===== src/rtl/uart_rx_frame_parser.sv =====
// uart_rx_frame_parser
//   Pulls bytes out of the UART RX FIFO and finds framed packets:
//     HDR0, HDR1, LEN, LEN payload bytes, CHK
//   CHK is the 8-bit wrapping sum of LEN and the payload bytes.
//   Payload bytes are streamed out before the checksum is known, so the
//   consumer must drop what it buffered if Err_Chk or Err_Tmo follows.
//
// Ports
//   CLK, RST     clock, asynchronous active-high reset
//   Empty_sig    RX FIFO empty
//   FIFO_RD_Dat  RX FIFO read data, valid the cycle after RD_Req_sig
//   RD_Req_sig   FIFO pop request (registered, at most every other cycle)
//   Pay_Dat      payload byte
//   Pay_Idx      payload byte index, 0-based
//   Pay_Vld      strobe for Pay_Dat / Pay_Idx
//   Frame_Len    LEN of the last good frame
//   Frame_Done   pulse: frame complete, checksum good
//   Err_Chk      pulse: checksum mismatch
//   Err_Len      pulse: LEN == 0 or LEN > MAX_LEN
//   Err_Tmo      pulse: inter-byte timeout inside a frame
module uart_rx_frame_parser #(
  parameter logic [7:0] HDR0        = 8'hAA,
  parameter logic [7:0] HDR1        = 8'h55,
  parameter int         MAX_LEN     = 32,
  parameter int         TIMEOUT_CYC = 50000
) (
  input  logic       CLK,
  input  logic       RST,
  input  logic       Empty_sig,
  input  logic [7:0] FIFO_RD_Dat,
  output logic       RD_Req_sig,
  output logic [7:0] Pay_Dat,
  output logic [5:0] Pay_Idx,
  output logic       Pay_Vld,
  output logic [7:0] Frame_Len,
  output logic       Frame_Done,
  output logic       Err_Chk,
  output logic       Err_Len,
  output logic       Err_Tmo
);

  localparam int         TW       = $clog2(TIMEOUT_CYC + 1);
  localparam logic [TW-1:0] TMO_LAST = TW'(TIMEOUT_CYC - 1);
  localparam logic [7:0] MAX_LEN_B = 8'(MAX_LEN);

  typedef enum logic [2:0] {
    S_HDR0,
    S_HDR1,
    S_LEN,
    S_PAY,
    S_CHK
  } state_t;

  state_t        state;
  logic          cap;      // FIFO_RD_Dat holds a freshly popped byte this cycle
  logic [7:0]    len;
  logic [7:0]    sum;
  logic [5:0]    idx;
  logic [TW-1:0] tmo_cnt;

  always_ff @(posedge CLK or posedge RST) begin
    if (RST) begin
      state      <= S_HDR0;
      cap        <= 1'b0;
      len        <= '0;
      sum        <= '0;
      idx        <= '0;
      tmo_cnt    <= '0;
      RD_Req_sig <= 1'b0;
      Pay_Dat    <= '0;
      Pay_Idx    <= '0;
      Pay_Vld    <= 1'b0;
      Frame_Len  <= '0;
      Frame_Done <= 1'b0;
      Err_Chk    <= 1'b0;
      Err_Len    <= 1'b0;
      Err_Tmo    <= 1'b0;
    end else begin
      // Alternate request cycles so a pop is never issued before the
      // FIFO's empty flag has reflected the previous one.
      RD_Req_sig <= !Empty_sig && !RD_Req_sig;
      cap        <= RD_Req_sig;

      Pay_Vld    <= 1'b0;
      Frame_Done <= 1'b0;
      Err_Chk    <= 1'b0;
      Err_Len    <= 1'b0;
      Err_Tmo    <= 1'b0;

      if (cap) begin
        // A byte landing on the expiry cycle takes priority over the timeout.
        tmo_cnt <= '0;
        unique case (state)
          S_HDR0: if (FIFO_RD_Dat == HDR0) state <= S_HDR1;
          S_HDR1: begin
            if (FIFO_RD_Dat == HDR1)      state <= S_LEN;
            else if (FIFO_RD_Dat != HDR0) state <= S_HDR0;
            // a repeated HDR0 keeps us waiting for HDR1
          end
          S_LEN: begin
            if (FIFO_RD_Dat == 8'd0 || FIFO_RD_Dat > MAX_LEN_B) begin
              Err_Len <= 1'b1;
              state   <= S_HDR0;
            end else begin
              len   <= FIFO_RD_Dat;
              sum   <= FIFO_RD_Dat;
              idx   <= '0;
              state <= S_PAY;
            end
          end
          S_PAY: begin
            Pay_Dat <= FIFO_RD_Dat;
            Pay_Idx <= idx;
            Pay_Vld <= 1'b1;
            sum     <= sum + FIFO_RD_Dat;
            idx     <= idx + 6'd1;
            if ({2'b00, idx} == len - 8'd1) state <= S_CHK;
          end
          S_CHK: begin
            if (FIFO_RD_Dat == sum) begin
              Frame_Done <= 1'b1;
              Frame_Len  <= len;
            end else begin
              Err_Chk <= 1'b1;
            end
            state <= S_HDR0;
          end
          default: state <= S_HDR0;
        endcase
      end else if (state != S_HDR0) begin
        if (tmo_cnt == TMO_LAST) begin
          Err_Tmo <= 1'b1;
          tmo_cnt <= '0;
          state   <= S_HDR0;
        end else begin
          tmo_cnt <= tmo_cnt + 1'b1;
        end
      end
    end
  end

endmodule


===== config.mk =====
export PLATFORM = ihp-sg13g2
export DESIGN_NAME = uart_rx_frame_parser
export DESIGN_NICKNAME = d
export VERILOG_FILES = /design/src/rtl/uart_rx_frame_parser.sv
export SDC_FILE = /design/constraint.sdc
export NUM_CORES = 1
export LEC_CHECK = 0
export BUFFER_PORTS_ARGS = -buffer_cell sg13g2_buf_2
export CAP_MARGIN = 20
export CORE_AREA = 24 24 141 173
export CTS_CLUSTER_DIAMETER = 150
export DETAILED_ROUTE_END_ITERATION = 8
export DIE_AREA = 0 0 165 197
export PLACE_DENSITY_LB_ADDON = 0.15
export SKIP_LAST_GASP = 1
export SLEW_MARGIN = 20
export SYNTH_ARGS = -nofsm -noshare
export SYNTH_HDL_FRONTEND = slang
export SYNTH_SLANG_ARGS = --single-unit

===== constraint.sdc =====
create_clock -name CLK -period 1.8 [get_ports CLK]
set_input_delay 0.18 -clock CLK [delete_from_list [all_inputs] [get_ports CLK]]
set_output_delay 0.18 -clock CLK [all_outputs]
set_load 0.05 [all_outputs]

==> results of run 1 <==
[kinds of logic (layout without fill, tap and decap cells)]
group,count (synthesis),count (layout)
XOR/XNOR,22,22
AO/OA/AOI/OAI,63,63
AND/OR/NAND/NOR,165,165
buffers and inverters,37,120
multiplexers,30,30
flip-flops,70,70
[power by group]
group          internal [mW]  switching [mW]
clock network           1.34           0.553
logic                  0.451           0.682
registers               2.55           0.202
[registers in the layout, summed over array words and instances, names as in the netlist]
register and cells:
Err_Chk 1, tmo_cnt 16, Pay_Idx 6, Pay_Dat 8, Err_Len 1, Frame_Len 8, sum 8, state 3
idx 6, RD_Req_sig 1, cap 1, Pay_Vld 1, Frame_Done 1, len 8, Err_Tmo 1
[how the worst max path moves through the flow]
stage	endpoint	slack [ns]	depth (start not counted)
after floorplan	Err_Chk	0.19	1
after global placement	sum[7]	0.19	9
after detailed placement	state[2]	0.15	6
after CTS	state[2]	0.13	6
after global routing	state[2]	0.04	6
final	state[2]	0.14	6
[metal layers]
layer,global-route usage,up-vias,share of wire
Metal3,0.0844,49,0.43
Metal4,0.000137,0,0.027
Metal1,-,1561,-
Metal2,0.139,1323,0.54
Metal5,0,-,0
[through the flow]
step	power (mW)	cell area [µm²]
2_1_floorplan	3.58	6650
3_3_place_gp	3.88	7110
3_5_place_dp	3.91	7110
4_1_cts	5.83	7930
5_1_grt	6.02	7930
6_report	5.78	7930
[layout make-up]
cell class                 count  area [µm²]
fill                         995        8830
sequential                    70        3430
multi-input combinational    280        2970
clock buffer                  17         749
timing repair buffer          73         617
inverter                      20         109
clock inverter                10        54.4
[Yosys cell counts (3+ instances only)]
library cell | n | area (µm²)
a21oi_1 | 22 | 200
nand4_1 | 15 | 163
nand2b_1 | 11 | 99.8
dfrbpq_1 | 70 | 3430
nor2_1 | 42 | 305
nor4_1 | 3 | 32.7
inv_1 | 20 | 109
a221oi_1 | 6 | 87.1
buf_1 | 15 | 109
nand2_1 | 28 | 203
nor3_1 | 12 | 109
and3_1 | 4 | 50.8
xor2_1 | 14 | 203
nor2b_1 | 3 | 27.2
or3_1 | 5 | 63.5
and4_1 | 4 | 58.1
mux2_1 | 30 | 544
nand3_1 | 14 | 127
and2_1 | 9 | 81.6
a21o_1 | 3 | 38.1
xnor2_1 | 8 | 116
a22oi_1 | 4 | 43.4
or2_1 | 10 | 90.7
o21ai_1 | 27 | 245
nand3b_1 | 3 | 38.1
[critical path: stages, from the launching register on]
cell      delay (ns)
dfrbpq_1        0.25
nor4_1          0.38
xnor2_1         0.18
a21o_1          0.14
nand4_1         0.18
a21oi_1         0.21
mux2_1          0.20
==> results.ini, run 1 <==
[detailed_routing]
wirelength_metal2_mm = 6.89
drtIter0Drc = 127
wl_metal3_mm = 5.44
routed_via_density = 6.24
post-route-drc-count = 0
wl_per_cell_um = 27.0
drtAntennaViolNets = 0
num_vias = 2933
metal4_length_um = 342
drt_wl_total_mm = 12.7
drt_first_pass_iters = 4

[worst_setup_path]
cp.arrival_ns = 1.83
crit_path_start = len[0]
r2r_slack_ns = 0.14
critPathMaxFanout = 8
reg2reg_depth = 6
cp-end-kind = register
rr_endpoint = state[2]
cp-start-kind = register
crit_required_ns = 1.97
critPathKind = register to register
reg2reg_from = len[0]

[yosys]
seq_area_frac_synth = 0.516
synth-seq-cells = 70
synth_comb_area_leader = simple AND/OR/NAND/NOR gates
synth_warnings = 1
synthesis.instances = 387
synth_cell_types = 28
synth-compound-area-share = 0.0944
synth_xor_area_frac = 0.0480
synth.avg_cell_area_um2 = 17.2
synth-simple-area-share = 0.223
synth_flop_cell = dfrbpq_1
synthesis.nets = 398
synth_mux_area_frac = 0.0819
syn_area_um2 = 6650

[clock_tree]
clock_sinks = 70
root_buffer = buf_8
cts_max_level = 4
clock_latency_ns = 0.29
cts_setup_buffers = 0
clockBufferDepth = 2
cts_tree = done
numCtsBuffers = 17
hold_buffers = 1
path_clk_slew_ns = 0.03
cts_resized = 0

[die]
start_util = 0.397
die-area_um2 = 32500
chipHeight_um = 197
ioPinCount = 39
die_x_um = 165
fp-row-count = 38
core_um2 = 16800
nWellTaps = 0

[finish]
final_cell_mix = dfrbpq_1 (70), nor2_1 (42), buf_2 (39)
drive_above_1_share = 0.123
nNetsFinal = 473
fin_util = 0.473
layout_commonest_cell = dfrbpq_1
syn2layout_area_growth_pct = 19.3
finalNonFillerCells = 470
antenna_cells = 0

[placed_design]
post-place-ws_ns = 0.150
port_buffers = 38
dp_cells = 442
gp_congestion = 0.466
hpwl_mm = 9.68

[outcome]
status = finished, violations left
violations = max-fanout violations

[timing]
finalClockSkew_ns = 0.00331
worstMarginPinSlew_ns = 0.405
timing.setup.tns_ns = 0
post-route-period-util = 0.923
fmax_ghz = 0.602
final_max_slew_viol_count = 0
rsz0062_at_grt = false
setup_ws_ns = 0.138
min_period_ns = 1.66
finalSetupViolCount = 0
hold_violations = 0
holdWs_ns = 0.127
drv_fanout = 1
max_slew_margin = 0.838

[min_path]
holdPathStages = 2
hold_end = Pay_Dat[3]
hp-class = input pin to register
hp-start = FIFO_RD_Dat[3]

[grt]
grt_usage = 0.0546
grt_max_degree = 17
first_global_vias = 2988
antenna_found_initial = 0
grt_pass1_wl_mm = 19.9
grt_overflow = 0

[run]
drv_cap = 0

[power_and_ir_drop]
ir_drop_v = 0.0206
p_leak_nw = 595
p_per_area_nw_per_um2 = 729

Note: power is estimated with default switching activity, not from simulation.
==> run 2: changes to the inputs <==
--- a/config.mk
+++ b/config.mk
@@ -8,6 +8,7 @@
 export BUFFER_PORTS_ARGS = -buffer_cell sg13g2_buf_2
 export CAP_MARGIN = 20
 export CORE_AREA = 24 24 141 173
+export CTS_BUF_LIST = sg13g2_buf_4
 export CTS_CLUSTER_DIAMETER = 150
 export DETAILED_ROUTE_END_ITERATION = 8
 export DIE_AREA = 0 0 165 197
==> results.ini, run 2 (same netlist as run 1, synthesis figures left out) <==
[detailed_routing]
num_vias = 2923  ; -0.34%
drt_wl_total_mm = 12.6  ; -0.20%
drtAntennaViolNets = 0  ; unchanged
routed_via_density = 6.22  ; -0.34%
wl_per_cell_um = 26.9  ; -0.20%
post-route-drc-count = 0  ; unchanged
drt_first_pass_iters = 4  ; unchanged
drtIter0Drc = 128  ; +0.79%

[worst_setup_path]
cp-end-kind = register
critPathMaxFanout = 8  ; unchanged
r2r_slack_ns = 0.14  ; about the same
cp-start-kind = register
crit_required_ns = 1.96  ; about the same
rr_endpoint = state[2]
cp.arrival_ns = 1.82  ; about the same
critPathKind = register to register
reg2reg_from = len[0]
reg2reg_depth = 6  ; unchanged

[finish]
num-fill-cells = 1044  ; +4.9%
largest_reg_flops = 16  ; unchanged
drive_above_1_share = 0.123  ; unchanged
regMostFlops = tmo_cnt
nNetsFinal = 473  ; unchanged
layout_commonest_cell = dfrbpq_1
multi_input_area_um2 = 2970  ; unchanged
syn2layout_area_growth_pct = 11.7
final_cell_mix = dfrbpq_1 (70), nor2_1 (42), buf_2 (39)
fin_util = 0.443  ; -0.0300
ff_latch_area_um2 = 3430  ; unchanged
antenna_cells = 0  ; unchanged

[power_and_ir_drop]
p_per_area_nw_per_um2 = 621  ; -15%
p_leak_nw = 607  ; +2.0%
total_power_mw = 4.61  ; -20%
ir_drop_v = 0.00707  ; -66%

[timing]
min_period_ns = 1.66  ; -0.00448 ns
holdWs_ns = 0.134  ; +0.00669 ns
hold_violations = 0  ; unchanged
rsz0062_at_grt = false
post-route-period-util = 0.921  ; -0.00249
timing.setup.tns_ns = 0  ; unchanged
drv_fanout = 1  ; unchanged
worstMarginPinSlew_ns = 0.403  ; -0.00270 ns
max_slew_margin = 0.839  ; +0.00108
finalClockSkew_ns = 0.00815  ; +0.00483 ns
fmax_ghz = 0.603  ; +0.27%
setup_ws_ns = 0.143  ; +0.00448 ns
final_max_slew_viol_count = 0  ; unchanged
finalSetupViolCount = 0  ; unchanged

[clock_tree]
cts_max_level = 4  ; unchanged
clock_latency_ns = 0.29  ; about the same
clockBufferDepth = 2  ; unchanged
numCtsBuffers = 17  ; unchanged
clock_sinks = 70  ; unchanged
cts_tree = done
cts_resized = 0  ; unchanged
root_buffer = buf_4
cts_setup_buffers = 0  ; unchanged
hold_buffers = 1  ; unchanged
path_clk_slew_ns = 0.05  ; +0.02 ns

[die]
start_util = 0.397  ; unchanged
fp-row-count = 38  ; unchanged
die-area_um2 = 32500  ; unchanged
chipHeight_um = 197  ; unchanged
core_um2 = 16800  ; unchanged
nWellTaps = 0  ; unchanged
die_x_um = 165  ; unchanged
ioPinCount = 39  ; unchanged

[placed_design]
port_buffers = 38  ; unchanged
hpwl_mm = 9.68  ; unchanged
post-place-ws_ns = 0.150  ; unchanged
gp_congestion = 0.466  ; unchanged

[min_path]
hp-start = FIFO_RD_Dat[3]
holdPathStages = 2  ; unchanged
hp-class = input pin to register
hold_end = Pay_Dat[3]

[run]
drv_cap = 0  ; unchanged

[outcome]
status = finished, violations left
violations = max-fanout violations

[grt]
antenna_found_initial = 0  ; unchanged
first_global_vias = 3002  ; +0.47%
grt_max_degree = 17  ; unchanged
grt_pass1_wl_mm = 19.9  ; -0.22%
grt_usage = 0.0542  ; -0.000336
grt_overflow = 0  ; unchanged

run 2: cell count changes in the layout (fill, tap and decap cells not counted):
| cell | previous run | this run |
|---|---|---|
| buf_16 | 16 | 0 |
| buf_4 | 1 | 18 |
| buf_8 | 1 | 0 |
run 2: area by class of cell:
cell class / count / share of cell area
clock buffer: 17 / 0.0332
clock inverter: 10 / 0.00733
inverter: 20 / 0.0147
multi-input combinational: 280 / 0.400
sequential: 70 / 0.462
timing repair buffer: 73 / 0.0831
run 2: worst max path at each step:
stage                         from        to  slack (ns)  cells after the start
floorplan                      RST   Err_Chk        0.19                      1
global placement    FIFO_RD_Dat[1]    sum[7]        0.19                      9
detailed placement          len[0]  state[2]        0.15                      6
CTS                         len[0]  state[2]        0.12                      6
global route                len[0]  state[2]        0.02                      6
finish                      len[0]  state[2]        0.14                      6
run 2: metal layers:
metal | routed length [µm] | track usage
Metal2 | 6970 | 0.137
Metal3 | 5490 | 0.0841
Metal4 | 179 | 0.000819
Metal5 | 0 | 0
run 2: per-stage QoR:
stage	cell area [µm²]	instances
finish	7430	470
global route	7430	470
CTS	7430	470
detailed placement	7110	442
global placement	7110	442
floorplan	6650	387
run 2: worst max-delay path, stage by stage (launching register included):
cell      delay [ns]
dfrbpq_1        0.25
nor4_1          0.38
xnor2_1         0.18
a21o_1          0.14
nand4_1         0.18
a21oi_1         0.21
mux2_1          0.20
run 2: power breakdown:
group / switching, mW / internal (mW) / total, mW
Clock: 0.382 / 0.360 / 0.743
Sequential: 0.201 / 2.54 / 2.74
Combinational: 0.680 / 0.451 / 1.13
Total: 1.26 / 3.35 / 4.61
